--- config.mk ---
export PLATFORM = ihp-sg13g2
export DESIGN_NAME = cordic_rotation_core
export DESIGN_NICKNAME = d
export VERILOG_FILES = /design/src/rtl/cordic_pkg.sv /design/src/rtl/cordic_atan_rom.sv /design/src/rtl/cordic_rotation_core.sv
export SDC_FILE = /design/constraint.sdc
export NUM_CORES = 1
export LEC_CHECK = 0
export BUFFER_PORTS_ARGS = -buffer_cell sg13g2_buf_4
export CORE_AREA = 18 18 223 226
export DETAILED_ROUTE_END_ITERATION = 6
export DIE_AREA = 0 0 241 244
export PLACE_DENSITY = 0.9
export SYNTH_ARGS = -nofsm -noshare
export SYNTH_HDL_FRONTEND = slang
export SYNTH_SLANG_ARGS = --single-unit
--- constraint.sdc ---
create_clock -name clk -period 7.2 [get_ports clk]
set_input_delay 1.44 -clock clk [delete_from_list [all_inputs] [get_ports clk]]
set_output_delay 1.44 -clock clk [all_outputs]
set_load 0.01 [all_outputs]
--- src/rtl/cordic_pkg.sv ---
// Shared types and constants for the rotation-mode CORDIC core.
// Irrational constants are stored in Q30 and rescaled with round-to-nearest.
package cordic_pkg;

   localparam int DATA_WIDTH_DEF = 16;
   localparam int ANGLE_FRAC_DEF = 11;
   localparam int DATA_FRAC_DEF  = 14;
   localparam int ITERATIONS_DEF = 14;
   localparam int GUARD_DEF      = 3;

   typedef enum logic [1:0] {
      ST_IDLE   = 2'd0,
      ST_ROTATE = 2'd1,
      ST_DONE   = 2'd2
   } state_e;

   localparam longint K_Q30    = 64'sd652032874;   // 0.6072529350
   localparam longint ZMAX_Q30 = 64'sd1871839734;  // 1.7432866 rad

   // atan(2^-i) in Q14 (ANGLE_FRAC + GUARD fractional bits)
   localparam int ATAN_LUT [16] = '{
      12868, 7596, 4014, 2037, 1023, 512, 256, 128,
      64,    32,   16,   8,    4,    2,   1,   0
   };

   function automatic longint q30_scale(input longint v, input int frac);
      return (v + (longint'(1) << (29 - frac))) >>> (30 - frac);
   endfunction

endpackage

--- src/rtl/cordic_atan_rom.sv ---
// Arctangent constant lookup for micro-rotation index idx_i.
module cordic_atan_rom
   import cordic_pkg::*;
#(
   parameter int ITERATIONS = ITERATIONS_DEF,
   parameter int IDX_W      = 4,
   parameter int Z_WIDTH    = 19
) (
   input  logic [IDX_W-1:0]   idx_i,
   output logic [Z_WIDTH-1:0] atan_o
);

   always_comb begin
      atan_o = '0;
      if (32'(idx_i) < ITERATIONS) begin
         atan_o = Z_WIDTH'(ATAN_LUT[idx_i]);
      end
   end

endmodule

--- src/rtl/cordic_rotation_core.sv ---
// Iterative rotation-mode CORDIC: one micro-rotation per cycle, producing
// sin/cos of a pre-reduced angle together with a pass-through tag.
//
// state     | meaning
// ST_IDLE   | waiting for an angle, in_ready high
// ST_ROTATE | micro-rotation i_q in progress
// ST_DONE   | result held until out_ready
module cordic_rotation_core
   import cordic_pkg::*;
#(
   parameter int DATA_WIDTH = DATA_WIDTH_DEF,
   parameter int ANGLE_FRAC = ANGLE_FRAC_DEF,
   parameter int DATA_FRAC  = DATA_FRAC_DEF,
   parameter int ITERATIONS = ITERATIONS_DEF,
   parameter int GUARD      = GUARD_DEF
) (
   input  logic                  clk,
   input  logic                  rst,
   input  logic                  in_valid,
   output logic                  in_ready,
   input  logic [DATA_WIDTH-1:0] angle_in,
   input  logic [DATA_WIDTH-1:0] tag_in,
   output logic                  out_valid,
   input  logic                  out_ready,
   output logic [DATA_WIDTH-1:0] sine_out,
   output logic [DATA_WIDTH-1:0] cosine_out,
   output logic [DATA_WIDTH-1:0] tag_out,
   output logic                  range_err
);

   localparam int XW = DATA_WIDTH + GUARD + 2;
   localparam int ZW = DATA_WIDTH + GUARD;
   localparam int IW = $clog2(ITERATIONS);

   localparam logic signed [XW-1:0]     X_INIT = XW'(q30_scale(K_Q30, DATA_FRAC + GUARD));
   localparam logic signed [DATA_WIDTH:0] ZMAX_V = (DATA_WIDTH+1)'(q30_scale(ZMAX_Q30, ANGLE_FRAC));
   localparam logic [IW-1:0]            I_LAST = IW'(ITERATIONS - 1);
   localparam logic signed [XW-1:0]     RND    = XW'(1 << (GUARD - 1));
   localparam logic signed [XW-1:0]     SAT_HI = XW'(1 << DATA_FRAC);
   localparam logic signed [XW-1:0]     SAT_LO = -SAT_HI;

   state_e                 state_q, state_d;
   logic [IW-1:0]          i_q, i_d;
   logic signed [XW-1:0]   x_q, x_d, y_q, y_d;
   logic signed [ZW-1:0]   z_q, z_d;
   logic [DATA_WIDTH-1:0]  tag_q, tag_d;
   logic                   err_q, err_d;
   logic [DATA_WIDTH-1:0]  sin_q, sin_d, cos_q, cos_d, tag_out_q, tag_out_d;
   logic                   err_out_q, err_out_d;

   logic [ZW-1:0]          atan_val;
   logic signed [XW-1:0]   x_sh, y_sh, x_rot, y_rot;
   logic signed [ZW-1:0]   z_rot;
   logic signed [DATA_WIDTH:0] angle_ext, angle_abs;

   cordic_atan_rom #(
      .ITERATIONS (ITERATIONS),
      .IDX_W      (IW),
      .Z_WIDTH    (ZW)
   ) u_atan_rom (
      .idx_i  (i_q),
      .atan_o (atan_val)
   );

   function automatic logic [DATA_WIDTH-1:0] round_sat(input logic signed [XW-1:0] v);
      logic signed [XW-1:0] r;
      r = (v + RND) >>> GUARD;
      if (r > SAT_HI) begin
         r = SAT_HI;
      end else if (r < SAT_LO) begin
         r = SAT_LO;
      end
      return r[DATA_WIDTH-1:0];
   endfunction

   assign in_ready  = (state_q == ST_IDLE) && !rst;
   assign out_valid = (state_q == ST_DONE);

   // one micro-rotation; direction follows the sign of the residual angle
   always_comb begin
      x_sh  = x_q >>> i_q;
      y_sh  = y_q >>> i_q;
      x_rot = z_q[ZW-1] ? (x_q + y_sh) : (x_q - y_sh);
      y_rot = z_q[ZW-1] ? (y_q - x_sh) : (y_q + x_sh);
      z_rot = z_q[ZW-1] ? (z_q + $signed(atan_val)) : (z_q - $signed(atan_val));
      angle_ext = {angle_in[DATA_WIDTH-1], angle_in};
      angle_abs = angle_ext[DATA_WIDTH] ? -angle_ext : angle_ext;
   end

   always_comb begin
      state_d   = state_q;
      i_d       = i_q;
      x_d       = x_q;
      y_d       = y_q;
      z_d       = z_q;
      tag_d     = tag_q;
      err_d     = err_q;
      sin_d     = sin_q;
      cos_d     = cos_q;
      tag_out_d = tag_out_q;
      err_out_d = err_out_q;
      case (state_q)
         ST_IDLE: begin
            if (in_valid && in_ready) begin
               x_d     = X_INIT;
               y_d     = '0;
               z_d     = {angle_in, {GUARD{1'b0}}};
               tag_d   = tag_in;
               err_d   = (angle_abs > ZMAX_V);
               i_d     = '0;
               state_d = ST_ROTATE;
            end
         end
         ST_ROTATE: begin
            x_d = x_rot;
            y_d = y_rot;
            z_d = z_rot;
            if (i_q == I_LAST) begin
               i_d       = '0;
               sin_d     = round_sat(y_rot);
               cos_d     = round_sat(x_rot);
               tag_out_d = tag_q;
               err_out_d = err_q;
               state_d   = ST_DONE;
            end else begin
               i_d = i_q + 1'b1;
            end
         end
         ST_DONE: begin
            if (out_ready) begin
               state_d = ST_IDLE;
            end
         end
         default: state_d = ST_IDLE;
      endcase
   end

   always_ff @(posedge clk) begin
      if (rst) begin
         state_q   <= ST_IDLE;
         i_q       <= '0;
         x_q       <= '0;
         y_q       <= '0;
         z_q       <= '0;
         tag_q     <= '0;
         err_q     <= 1'b0;
         sin_q     <= '0;
         cos_q     <= '0;
         tag_out_q <= '0;
         err_out_q <= 1'b0;
      end else begin
         state_q   <= state_d;
         i_q       <= i_d;
         x_q       <= x_d;
         y_q       <= y_d;
         z_q       <= z_d;
         tag_q     <= tag_d;
         err_q     <= err_d;
         sin_q     <= sin_d;
         cos_q     <= cos_d;
         tag_out_q <= tag_out_d;
         err_out_q <= err_out_d;
      end
   end

   assign sine_out   = sin_q;
   assign cosine_out = cos_q;
   assign tag_out    = tag_out_q;
   assign range_err  = err_out_q;

endmodule
======== After elaboration in Yosys (flattened, before gate mapping) ========
Memories as Yosys holds them, arrays and structs flattened.
Index checks and enable logic that the tools add are counted.
cells by class
  add/subtract/negate cells ............... 10
  $lt $le $gt $ge ......................... 7
  equality and inequality tests ........... 6
  shifts and indexed selects .............. 2
  muxes and demuxes ....................... 24
  bitwise gates (word level) .............. 1
  reduce and logical (&&, ||, !) cells .... 9
operators with widths
  cell                   number
  $mux 19                5
  $mux 21                4
  $pmux 21 s2            2
  $mux 16                4
  $add 21x21->21         2
  $add 21x4->21 const B  2
  $sshr 21x4->21         2
  $sub 21x21->21         2
  $pmux 19 s2            1
  $gt 18x16->1 const B   2
  $lt 18x15->1 const B   2
  $add 19x19->19         1
  $sub 19x19->19         1
  $gt 17x13->1 const B   1
  $mux 17                1
  $neg 16->17            1
  $mux 4                 2
  $pmux 4 s2             1
  $mux 2                 3
  $pmux 2 s3             1
  $reduce_and 2->1       3
  $ge 5x5->1 const B     1
  $not 4->5              1
  $add 4x1->4 const B    1
  11 further kinds       13
word-level totals
  bits in registers ....................... 133
  memory bits (read-only) ................. 512
  logic and storage cells ................. 71
  memories kept ........................... 1
memory list
  name              depth  bits a word  read ports  clocked after memory_dff  wr ports  line                   source
  (name not given)  16     32           1           0                         0         cordic_atan_rom.sv:16  atan_o = Z_WIDTH'(ATAN_LUT[idx_i]);

======== Depth between registers and ports, before layout ========
Gate-level depths: netlist of run 1.
  depth in word-level cells ............... 8
  depth in mapped cells ................... 32
  gate-level depth less buffers ........... 19

======== Cells and area by module ========
Synthesis of run 1 repeated with hierarchy kept, for this count alone.
unflattened totals
  cell total of the unflattened synthesis .. 2148
  area, all modules ....................... 27999.3 µm²
by module, submodules not included
  module                times used  cells each  area an instance (µm²)
  cordic_rotation_core  1           2102        27573.0
  cordic_atan_rom       1           46          426.3

======== Least setup slack after synthesis of run 1 ========
OpenSTA, ideal clock, no wires.
  kind .................................... register -> register
  start point ............................. register i_q[1]
  end point ............................... register cos_q[11], in the netlist cosine_out[11]
  library setup time ...................... 117 ps
  data arrival time ....................... 3469 ps
  data required time ...................... 7083 ps
  slack ................................... 3615 ps
  cell stages (with the launch flop) ...... 30
  buffers on the path ..................... 10
  period minus slack after synthesis ...... 3585 ps
  cell sequence ........................... dfrbpq_1 -> buf_16 -> buf_16 -> mux2_1 -> buf_4 -> mux2_1 -> a221oi_1 -> or2_1 -> buf_8 -> nand4_1 -> and2_1 -> buf_2 -> mux2_1 -> nand3_1 -> o21ai_1 -> buf_4 -> a221oi_1 -> buf_4 -> o21ai_1 -> and4_1 -> buf_4 -> nand4_1 -> and3_2 -> buf_4 -> xor2_1 -> mux2_1 -> nand4_1 -> a21oi_2 -> buf_8 -> a21o_1
on the way
  word-level cells in the longest chain between the ends .. 7
  elaborated cells between the ends (all ways) .. 11
RTL lines
  what                                              line                         source
  start, declared                                   cordic_rotation_core.sv:43   logic [IW-1:0] i_q, i_d;
  start signal, assigned                            cordic_rotation_core.sv:153  i_q <= i_d;
  $sshr 21x4->21                                    cordic_rotation_core.sv:82   y_sh = y_q >>> i_q;
  $sub 21x21->21 or $add 21x21->21 (tied branches)  cordic_rotation_core.sv:83   x_rot = z_q[ZW-1] ? (x_q + y_sh) : (x_q - y_sh);
  $mux 21                                           cordic_rotation_core.sv:83
  $add 21x4->21                                     cordic_rotation_core.sv:67   r = (v + RND) >>> GUARD;
  $lt 18x15->1                                      cordic_rotation_core.sv:70   end else if (r < SAT_LO) begin
  $mux 16                                           cordic_rotation_core.sv:70
  $mux 16                                           cordic_rotation_core.sv:68   if (r > SAT_HI) begin
  end signal, assigned                              cordic_rotation_core.sv:160  cos_q <= cos_d;
  end, declared                                     cordic_rotation_core.sv:48   logic [DATA_WIDTH-1:0] sin_q, sin_d, cos_q, cos_d, tag_out_q, tag_out_d;
Several ways; a longest one is shown, not always the timed one.
A chain may end at the register's enable or synchronous reset.

======== Worst setup path in the final report of run 1 ========
  start point ............................. register i_q[1]
  end point ............................... register cos_q[4], in the netlist cosine_out[4]
The elaborated chain is that of the path after synthesis.

==> flow_metrics.env, run 1 <==
export IMPL_status="finished, violations left"
export IMPL_failed_checks="fanout limit"
export IMPL_slowest_stage="a221oi_1"
export IMPL_p_sw_share_pct=43.9
export IMPL_fill_cells=1941
export IMPL_cts_tree="built"
export IMPL_p_per_area_mw_per_mm2=193
export IMPL_num_io_pins=87
export IMPL_ant_nets=0
export IMPL_antenna_found_initial=0
export IMPL_clockBufferDepth=3
export IMPL_synth_seq_cells=133
export IMPL_worst_hold_slack_ps=284
export IMPL_root_buffer="buf_8"
export IMPL_period_share_pct=77.9
export IMPL_power_leakage_nw=977
export IMPL_pwr_share_comb_pct=60.8
export IMPL_hpwl_um=46200
export IMPL_required_ps=7450
export IMPL_max_stage_delay_ps=490
export IMPL_routedWlPerCell_um=27.4
export IMPL_gp_congestion=0.546
export IMPL_start_kind="register"
export IMPL_nNetsFinal=2247
export IMPL_crit_type="register to register"
export IMPL_yosys_warnings=1
export IMPL_grt_max_degree=17
export IMPL_clkLatencyLatePin_ps=380
export IMPL_slew_violations=0
export IMPL_syn_inst=2043
export IMPL_drc=0
export IMPL_p_int_w=0.00314
export IMPL_tightest_slew_ps=675
export IMPL_grt_pass1_wl_um=95400
export IMPL_rsz0062_at_grt="false"
export IMPL_yosysSeqAreaShare_pct=24.2
export IMPL_start_util_pct=64.4
export IMPL_fin_crit_ps=5610
export IMPL_setup_viol=0
export IMPL_cts_buffers=49
export IMPL_syn_area_per_cell_um2=13.2
export IMPL_num_vias=15578
export IMPL_place_area_mm2=0.0276
export IMPL_clockPowerShare_pct=17.0
export IMPL_max_clock_freq_ghz=0.178
export IMPL_critPathCaptureType="register"
export IMPL_use_metal2_pct=34.9
export IMPL_slew_headroom_pct=73.1
export IMPL_cts_resized=0
export IMPL_htree_levels=5
export IMPL_path_delay_family="compound AO/OA/AOI/OAI gates"
export IMPL_synthesis_area_mm2=0.0269
export IMPL_grt_pass1_vias=14401
export IMPL_cp_buffers_inverters=6
export IMPL_hold_viol=0
export IMPL_track_usage_pct=13.4
export IMPL_power_frac_seq_pct=22.1
export IMPL_cts_setup_buffers=0
export IMPL_cts_sinks=133
export IMPL_num_rows=54
export IMPL_fin_area_mm2=0.0291
export IMPL_die_x_um=241
export IMPL_cts_clk_slew_worst_paths_ps=30
export IMPL_ir_drop_uv=5480
export IMPL_final_cell_mix="nand2_1 (221), o21ai_1 (190), nor2_1 (171), buf_1 (166), a21oi_1 (138)"
export IMPL_critPathMaxFanout=8
export IMPL_io_buffers=86
export IMPL_grt_util_metal3_pct=19.4
export IMPL_overflow=0
export IMPL_crit_path_frequent_cell="buf_1"
export IMPL_fin_skew_ps=14.4
export IMPL_final_setup_tns_ps=0
export IMPL_wl_um=60600
export IMPL_cts_hold_fix_buffers=0
export IMPL_finalPower_w=0.00561
export IMPL_hold_class="register to register"
export IMPL_ys_types=40
export IMPL_synthToLayoutAreaGrowth_pct=8.26
export IMPL_grt_util_metal4_pct=1.41
export IMPL_drv_cap=0
export IMPL_drt_initial_drc_count=1668
export IMPL_cp_arrival_ps=5860
export IMPL_dieArea_mm2=0.0588
export IMPL_core_area_mm2=0.0417
export IMPL_firstDrtPassIters=5
export IMPL_final_common_cell="nand2_1"
export IMPL_top_usage_layer="Metal2"
export IMPL_drive_above_1_share_pct=7.41
export IMPL_drv_fanout=1
export IMPL_taps=0
export IMPL_viasPerCell=7.04
export IMPL_insertedDiodeCount=0
export IMPL_die_h_um=244
export IMPL_netSwitchingPower_w=0.00246
## synth_stat cells (all sizes together)
library cell / n / area share, %
nor2b: 25 / 0.84
a21o: 50 / 2.4
dfrbpq: 133 / 24
mux4: 39 / 5.5
xnor2: 102 / 5.5
and2: 74 / 2.5
inv: 74 / 1.5
a221oi: 52 / 2.8
nor4: 31 / 1.6
and3: 18 / 0.85
a22oi: 59 / 2.4
nand4: 24 / 0.97
or2: 36 / 1.2
nand3: 64 / 2.2
nand2b: 41 / 1.4
mux2: 79 / 5.3
nor3: 54 / 1.9
nand2: 222 / 6.0
or4: 8 / 0.43
nand3b: 11 / 0.52
and4: 12 / 0.65
a21oi: 145 / 5.0
nor2: 175 / 4.8
buf: 267 / 10
o21ai: 190 / 6.4
or3: 17 / 0.80
tiehi: 1 / 0.027
xor2: 40 / 2.2
## power by group through the flow
stage	registers (W)	logic, W	clock network [W]
final	0.00124	0.00341	0.000956
after global routing	0.00125	0.00369	0.00100
after CTS	0.00124	0.00334	0.000961
after detailed placement	0.00125	0.00327	0
after global placement	0.00124	0.00315	0
after floorplan	0.00116	0.00298	0
## final timing paths
kind                                      end  cells past startpoint   startpoint  slack, ps
worst max register to register  cosine_out[4]                     25       i_q[1]       1590
worst max-delay path            cosine_out[4]                     25       i_q[1]       1590
worst min-delay path              sine_out[0]                      2  sine_out[0]        280
worst min register to register    sine_out[0]                      2  sine_out[0]        280
## cells by family (layout without fill, tap and decap cells)
| group | Yosys count | count (layout) | synth area share [%] |
|---|---|---|---|
| compound gates | 496 | 496 | 19.0 |
| mux | 118 | 118 | 10.9 |
| flops | 133 | 133 | 24.2 |
| buf+inv | 341 | 380 | 11.6 |
| simple gates | 812 | 812 | 26.6 |
| other cells | 1 | 133 | 0.0270 |
| xor+xnor | 142 | 142 | 7.66 |
## worst register-to-register path: stages (launching register included)
cell	delay [ps]
dfrbpq_1	300
buf_1	210
buf_1	190
buf_1	340
buf_1	310
mux2_1	230
mux4_1	240
nor3_2	150
a21o_1	180
buf_1	170
a21oi_1	160
xnor2_1	160
a21o_1	140
o21ai_1	250
o21ai_1	310
a221oi_1	490
nor3_2	130
o21ai_1	160
xnor2_1	250
nand4_1	220
a221oi_1	180
mux2_1	140
o21ai_1	60
a21oi_2	170
buf_1	200
a21o_1	140
## state kept, by name (all words and copies together) (netlist names), 2 cells and up
name,flops
tag_out,16
i_q,4
state_q,2
y_q,21
tag_q,16
cosine_out,16
x_q,21
z_q,19
sine_out,16
## per-stage QoR
stage	instances	util, %	setup slack (ps)
floorplan	2175	-	3610
detailed placement	2160	66.1	1730
global placement	2160	66.1	2050
global route	2214	69.8	1260
finish	2214	69.8	1590
CTS	2214	69.8	1720
## area by class of cell
| type | count | area (um^2) | area share (%) |
|---|---|---|---|
| clock buffers | 49 | 1500 | 5.17 |
| tie cells | 133 | 965 | 3.31 |
| clock inverters | 5 | 27.2 | 0.0935 |
| multi-input cells | 1568 | 17200 | 59.2 |
| inverters | 74 | 410 | 1.41 |
| repair buffers | 252 | 2450 | 8.42 |
| flip-flops and latches | 133 | 6520 | 22.4 |
## routing by layer
layer	share of wire [%]	routed length, um	vias to the layer above
Metal5	0.33	199	-
Metal4	11	6840	29
Metal3	41	24700	1111
Metal2	48	28900	7055
Metal1	-	-	7383
(Power assumes the default switching activity.)
==> run 2, diff against run 1 <==
--- a/config.mk
+++ b/config.mk
@@ -6,10 +6,10 @@
 export NUM_CORES = 1
 export LEC_CHECK = 0
 export BUFFER_PORTS_ARGS = -buffer_cell sg13g2_buf_4
-export CORE_AREA = 18 18 223 226
+export CORE_AREA = 18 18 235 238
 export DETAILED_ROUTE_END_ITERATION = 6
-export DIE_AREA = 0 0 241 244
-export PLACE_DENSITY = 0.9
+export DIE_AREA = 0 0 253 256
+export PLACE_DENSITY = 0.85
 export SYNTH_ARGS = -nofsm -noshare
 export SYNTH_HDL_FRONTEND = slang
 export SYNTH_SLANG_ARGS = --single-unit
==> constraint.sdc (replaced) <==
create_clock -name clk -period 4.6 [get_ports clk]
set_input_delay 0.92 -clock clk [delete_from_list [all_inputs] [get_ports clk]]
set_output_delay 0.92 -clock clk [all_outputs]
set_load 0.01 [all_outputs]
==> run 2 against run 1 <==
The flow still finishes with violations (fanout limit). Clock skew down 2.3 ps. Register-to-register slack got worse by 1400 ps. Final area rose by 2.5%. Critical path depth unchanged. Sequential share of layout area shrank 0.55 points. Non-clock buffer count grew 84. Routed wire length is 1.1% higher. Fmax is 28% higher. Critical endpoint is now sine_out[2]. Largest cell class unchanged. Largest power group unchanged.
==> flow_metrics.env, run 2 (same netlist as run 1, synthesis figures left out) <==
export IMPL_status="finished, violations left"
export IMPL_tightest_slew_ps=482
export IMPL_multi_input_area_mm2=0.0173
export IMPL_cts_tree="built"
export IMPL_clockBufferDepth=3
export IMPL_crit_path_frequent_cell="buf_1"
export IMPL_insertedDiodeCount=0
export IMPL_htree_levels=5
export IMPL_cp_buffers_inverters=8
export IMPL_slew_headroom_pct=80.8
export IMPL_wl_um=61300
export IMPL_nNetsFinal=2331
export IMPL_dieArea_mm2=0.0648
export IMPL_gp_congestion=0.560
export IMPL_viasPerCell=6.86
export IMPL_pre_cts_ws_ps=37.2
export IMPL_wirelength_metal2_um=29300
export IMPL_slew_violations=0
export IMPL_grt_max_degree=17
export IMPL_num_vias=15753
export IMPL_antenna_found_initial=0
export IMPL_drc=0
export IMPL_io_buffers=86
export IMPL_hpwl_um=47500
export IMPL_critPathMaxFanout=8
export IMPL_fill_cells=2402
export IMPL_cts_clk_slew_worst_paths_ps=30
export IMPL_required_ps=4840
export IMPL_fin_skew_ps=12.1
export IMPL_drive_above_1_share_pct=8.79
export IMPL_final_util_pct=64.0
export IMPL_power_leakage_nw=1230
export IMPL_start_kind="register"
export IMPL_layout_setup_ws_ps=198
export IMPL_clkLatencyLatePin_ps=380
export IMPL_cts_buffers=49
export IMPL_setup_viol=0
export IMPL_max_stage_delay_ps=250
export IMPL_die_h_um=256
export IMPL_drv_cap=0
export IMPL_hold_class="register to register"
export IMPL_die_x_um=253
export IMPL_final_cell_mix="nand2_1 (221), buf_1 (221), o21ai_1 (190), nor2_1 (169), a21oi_1 (137)"
export IMPL_root_buffer="buf_8"
export IMPL_seq_area_mm2=0.00652
export IMPL_routedWlPerCell_um=26.7
export IMPL_overflow=0
export IMPL_wl_metal3_um=25300
export IMPL_taps=0
export IMPL_hold_viol=0
export IMPL_crit_type="register to register"
export IMPL_grt_pass1_vias=14457
export IMPL_period_share_pct=95.7
export IMPL_path_delay_family="buffers and inverters"
export IMPL_drt_initial_drc_count=1546
export IMPL_ant_nets=0
export IMPL_cts_hold_fix_buffers=0
export IMPL_p_per_area_mw_per_mm2=306
export IMPL_cp_arrival_ps=4640
export IMPL_reg_largest_list="x_q (21), y_q (21), z_q (19)"
export IMPL_fin_crit_ps=4400
export IMPL_grt_pass1_wl_um=95500
export IMPL_track_usage_pct=12.1
export IMPL_wl_metal4_um=6300
export IMPL_critPathCaptureType="register"
export IMPL_core_area_mm2=0.0466
export IMPL_slowest_stage="dfrbpq_1"
export IMPL_num_io_pins=87
export IMPL_max_clock_freq_ghz=0.227
export IMPL_topRoutingLayerUsed="Metal5"
export IMPL_start_util_pct=57.7
export IMPL_failed_checks="fanout limit"
export IMPL_firstDrtPassIters=5
export IMPL_num_rows=57
export IMPL_drv_fanout=1
export IMPL_synthToLayoutAreaGrowth_pct=11.0
export IMPL_ir_drop_uv=9640
export IMPL_cts_sinks=133
run 2: cell type report:
class / instances / share of cell area [%]
flip-flops and latches: 133 / 21.8
repair buffers: 336 / 10.5
inverters: 74 / 1.37
multi-input cells: 1568 / 57.9
clock inverters: 5 / 0.0911
tie cells: 133 / 3.23
clock buffers: 49 / 5.04
run 2: layer usage:
layer,track usage (%),vias up
Metal3,17.9,1005
Metal2,31.3,7160
Metal4,0.918,36
Metal1,-,7552
Metal5,0,-
run 2: worst paths after layout:
kind / start / to / slack (ps) / cells after the start
worst max-delay path: i_q[2] / sine_out[2] / 200 / 25
worst min register to register: sine_out[0] / sine_out[0] / 280 / 2
worst max register to register: i_q[2] / sine_out[2] / 200 / 25
worst min-delay path: sine_out[0] / sine_out[0] / 280 / 2
run 2: stage by stage:
step / setup TNS (ps) / std cells / cell area [um^2] / total power [W] / hold slack [ps]
2_1_floorplan: 0 / 2175 / 27900 / 0.00648 / 272
3_3_place_gp: 0 / 2185 / 27800 / 0.00696 / 274
3_5_place_dp: 0 / 2185 / 27800 / 0.00715 / 280
4_1_cts: 0 / 2241 / 29400 / 0.00873 / 287
5_1_grt: -599 / 2298 / 29900 / 0.00972 / 304
6_report: 0 / 2298 / 29900 / 0.00915 / 284
run 2: what timing repair did:
action | 4_1_cts | 5_1_grt
pin swaps | 1 | 27
setup endpoints to repair | 12 | 32
setup buffers | 2 | 57
gates cloned | 0 | 0
resized for setup | 1 | 16
run 2: worst min-delay path, delay by kind of cell (launching register included):
family,cells,cell delay (ps)
flip-flops,1,170
AND/OR/NAND/NOR,1,40
AO/OA/AOI/OAI,1,40
run 2: power breakdown:
group	switching, W	internal (W)
Sequential	0.000180	0.00178
Clock	0.000465	0.00103
Combinational	0.00335	0.00233
Total	0.00400	0.00515
==> run 3, diff against run 2 <==
--- a/config.mk
+++ b/config.mk
@@ -6,10 +6,10 @@
 export NUM_CORES = 1
 export LEC_CHECK = 0
 export BUFFER_PORTS_ARGS = -buffer_cell sg13g2_buf_4
-export CORE_AREA = 18 18 235 238
+export CORE_AREA = 18 18 223 226
 export DETAILED_ROUTE_END_ITERATION = 6
-export DIE_AREA = 0 0 253 256
-export PLACE_DENSITY = 0.85
+export DIE_AREA = 0 0 241 244
+export PLACE_DENSITY = 0.9
 export SYNTH_ARGS = -nofsm -noshare
 export SYNTH_HDL_FRONTEND = slang
 export SYNTH_SLANG_ARGS = --single-unit
==> constraint.sdc (replaced) <==
create_clock -name clk -period 5.23 [get_ports clk]
set_input_delay 1.046 -clock clk [delete_from_list [all_inputs] [get_ports clk]]
set_output_delay 1.046 -clock clk [all_outputs]
set_load 0.01 [all_outputs]
==> run 3 against run 2 <==
Highest routed layer unchanged. Clock skew down 1.5 ps. Fmax decreased by 10%. The flow still finishes with violations (fanout limit). Worst setup slack improved by 130 ps. Final area decreased by 2.1%. Worst hold slack better by 1.9 ps. Sequential cell count is the same. Register-to-register slack gained 130 ps. First-iteration DRC count hardly changed. Clock-buffer cell count unchanged. Sequential power decreased by 13%. Critical path depth is 2 lower.
==> flow_metrics.env, run 3 (same netlist as run 1, synthesis figures left out) <==
export IMPL_fill_cells=1927
export IMPL_drv_fanout=1
export IMPL_p_per_area_mw_per_mm2=268
export IMPL_clkLatencyLatePin_ps=380
export IMPL_pre_cts_ws_ps=273
export IMPL_gp_congestion=0.575
export IMPL_drc=0
export IMPL_r2r_cells=23
export IMPL_cp_arrival_ps=5150
export IMPL_hold_viol=0
export IMPL_antenna_found_initial=0
export IMPL_num_vias=15775
export IMPL_ant_nets=0
export IMPL_hold_class="register to register"
export IMPL_r2r_start="i_q[1]"
export IMPL_critPathCaptureType="register"
export IMPL_start_kind="register"
export IMPL_multi_input_area_mm2=0.0173
export IMPL_fin_skew_ps=10.5
export IMPL_critPathCapture="cosine_out[2]"
export IMPL_grt_pass1_vias=14539
export IMPL_grt_pass1_wl_um=97100
export IMPL_startpoint="i_q[1]"
export IMPL_max_clock_freq_ghz=0.204
export IMPL_insertedDiodeCount=0
export IMPL_synthToLayoutAreaGrowth_pct=8.67
export IMPL_wl_um=62200
export IMPL_cts_buffers=49
export IMPL_crit_type="register to register"
export IMPL_num_io_pins=87
export IMPL_p_int_w=0.00435
export IMPL_io_buffers=86
export IMPL_whs_path_depth=2
export IMPL_ir_drop_uv=7800
export IMPL_power_leakage_nw=977
export IMPL_required_ps=5480
export IMPL_final_common_cell="nand2_1"
export IMPL_fin_crit_ps=4900
export IMPL_power_frac_seq_pct=21.9
export IMPL_netSwitchingPower_w=0.00347
export IMPL_period_share_pct=93.6
export IMPL_rr_endpoint="cosine_out[2]"
export IMPL_start_util_pct=64.4
export IMPL_track_usage_pct=13.8
export IMPL_reg_largest_list="x_q (21), y_q (21), z_q (19)"
export IMPL_rrSetupSlack_ps=330
export IMPL_p_sw_share_pct=44.3
export IMPL_status="finished, violations left"
export IMPL_routedWlPerCell_um=27.9
export IMPL_taps=0
export IMPL_overflow=0
export IMPL_die_h_um=244
export IMPL_worst_hold_slack_ps=286
export IMPL_drv_cap=0
export IMPL_slew_headroom_pct=79.6
export IMPL_root_buffer="buf_8"
export IMPL_pwr_share_comb_pct=61.1
export IMPL_num_rows=54
export IMPL_htree_levels=5
export IMPL_clockPowerShare_pct=17.1
export IMPL_cts_tree="built"
export IMPL_seq_area_mm2=0.00652
export IMPL_tightest_slew_ps=512
export IMPL_slew_violations=0
export IMPL_drt_initial_drc_count=1545
export IMPL_grt_max_degree=17
export IMPL_hpwl_um=47300
export IMPL_clockBufferDepth=3
export IMPL_firstDrtPassIters=5
export IMPL_die_x_um=241
export IMPL_viasPerCell=7.09
export IMPL_dieArea_mm2=0.0588
export IMPL_failed_checks="fanout limit"
export IMPL_final_cell_mix="nand2_1 (221), o21ai_1 (190), nor2_1 (171), buf_1 (169), a21oi_1 (137)"
export IMPL_cts_sinks=133
export IMPL_critPathMaxFanout=8
export IMPL_core_area_mm2=0.0417
export IMPL_layout_setup_ws_ps=333
export IMPL_drive_above_1_share_pct=7.82
export IMPL_setup_viol=0
export IMPL_cts_clk_slew_worst_paths_ps=30
export IMPL_nNetsFinal=2259
-- run 3: cell types whose count changed in the layout (fill, tap and decap cells not counted), sizes merged --
cell / previous run / this run
buf: 385 / 313
-- run 3: cell type report --
cell class                      instances  area share [%]
Clock buffer                           49            5.15
Timing Repair Buffer                  264            8.75
Tie cell                              133            3.30
Inverter                               74            1.40
Multi-Input combinational cell       1568            59.0
Clock inverter                          5          0.0931
Sequential cell                       133            22.3
-- run 3: critical path, stage by stage, from the launching register on --
cell,delay [ps]
dfrbpq_1,230
buf_2,190
buf_1,270
buf_1,210
mux4_1,290
a21oi_1,110
a22oi_1,170
nor2_1,140
nand4_1,380
nor2_1,190
mux2_1,200
a221oi_1,230
nand2b_1,100
a221oi_1,430
nor3_2,130
o21ai_1,170
xnor2_1,240
nand4_1,190
a221oi_1,190
mux2_1,140
o21ai_1,70
a21oi_2,160
buf_1,210
a21o_1,150
-- run 3: what timing repair did --
action,in CTS,in global routing
setup buffers,0,9
resized for setup,0,1
setup endpoints to repair,0,24
hold buffers,0,0
-- run 3: how the worst min path moves through the flow --
stage | from | end
5_1_grt | sine_out[1] | sine_out[1]
2_1_floorplan | tag_q[0] | tag_q[0]
6_report | sine_out[1] | sine_out[1]
3_5_place_dp | tag_q[2] | tag_out[2]
3_3_place_gp | sine_out[6] | sine_out[6]
4_1_cts | sine_out[11] | sine_out[11]
-- run 3: through the flow --
stage / util [%] / power [W] / area, um^2 / TNS (ps) / instances
6_report: 70.0 / 0.00782 / 29200 / 0 / 2226
5_1_grt: 70.0 / 0.00831 / 29200 / -108 / 2226
4_1_cts: 69.8 / 0.00767 / 29200 / 0 / 2217
3_5_place_dp: 66.2 / 0.00625 / 27600 / 0 / 2163
3_3_place_gp: 66.2 / 0.00605 / 27600 / 0 / 2163
2_1_floorplan: - / 0.00570 / 27900 / 0 / 2175
-- run 3: metal layers --
layer / track usage (%) / wire, um
Metal2: 36.4 / 29700
Metal3: 19.3 / 24700
Metal4: 1.34 / 7390
Metal5: 0.200 / 391
-- run 3: power by group through the flow --
stage / registers (W) / clock network, W / logic, W
2_1_floorplan: 0.00160 / 0 / 0.00411
3_3_place_gp: 0.00171 / 0 / 0.00434
3_5_place_dp: 0.00172 / 0 / 0.00453
4_1_cts: 0.00171 / 0.00134 / 0.00462
5_1_grt: 0.00173 / 0.00139 / 0.00519
6_report: 0.00171 / 0.00133 / 0.00478
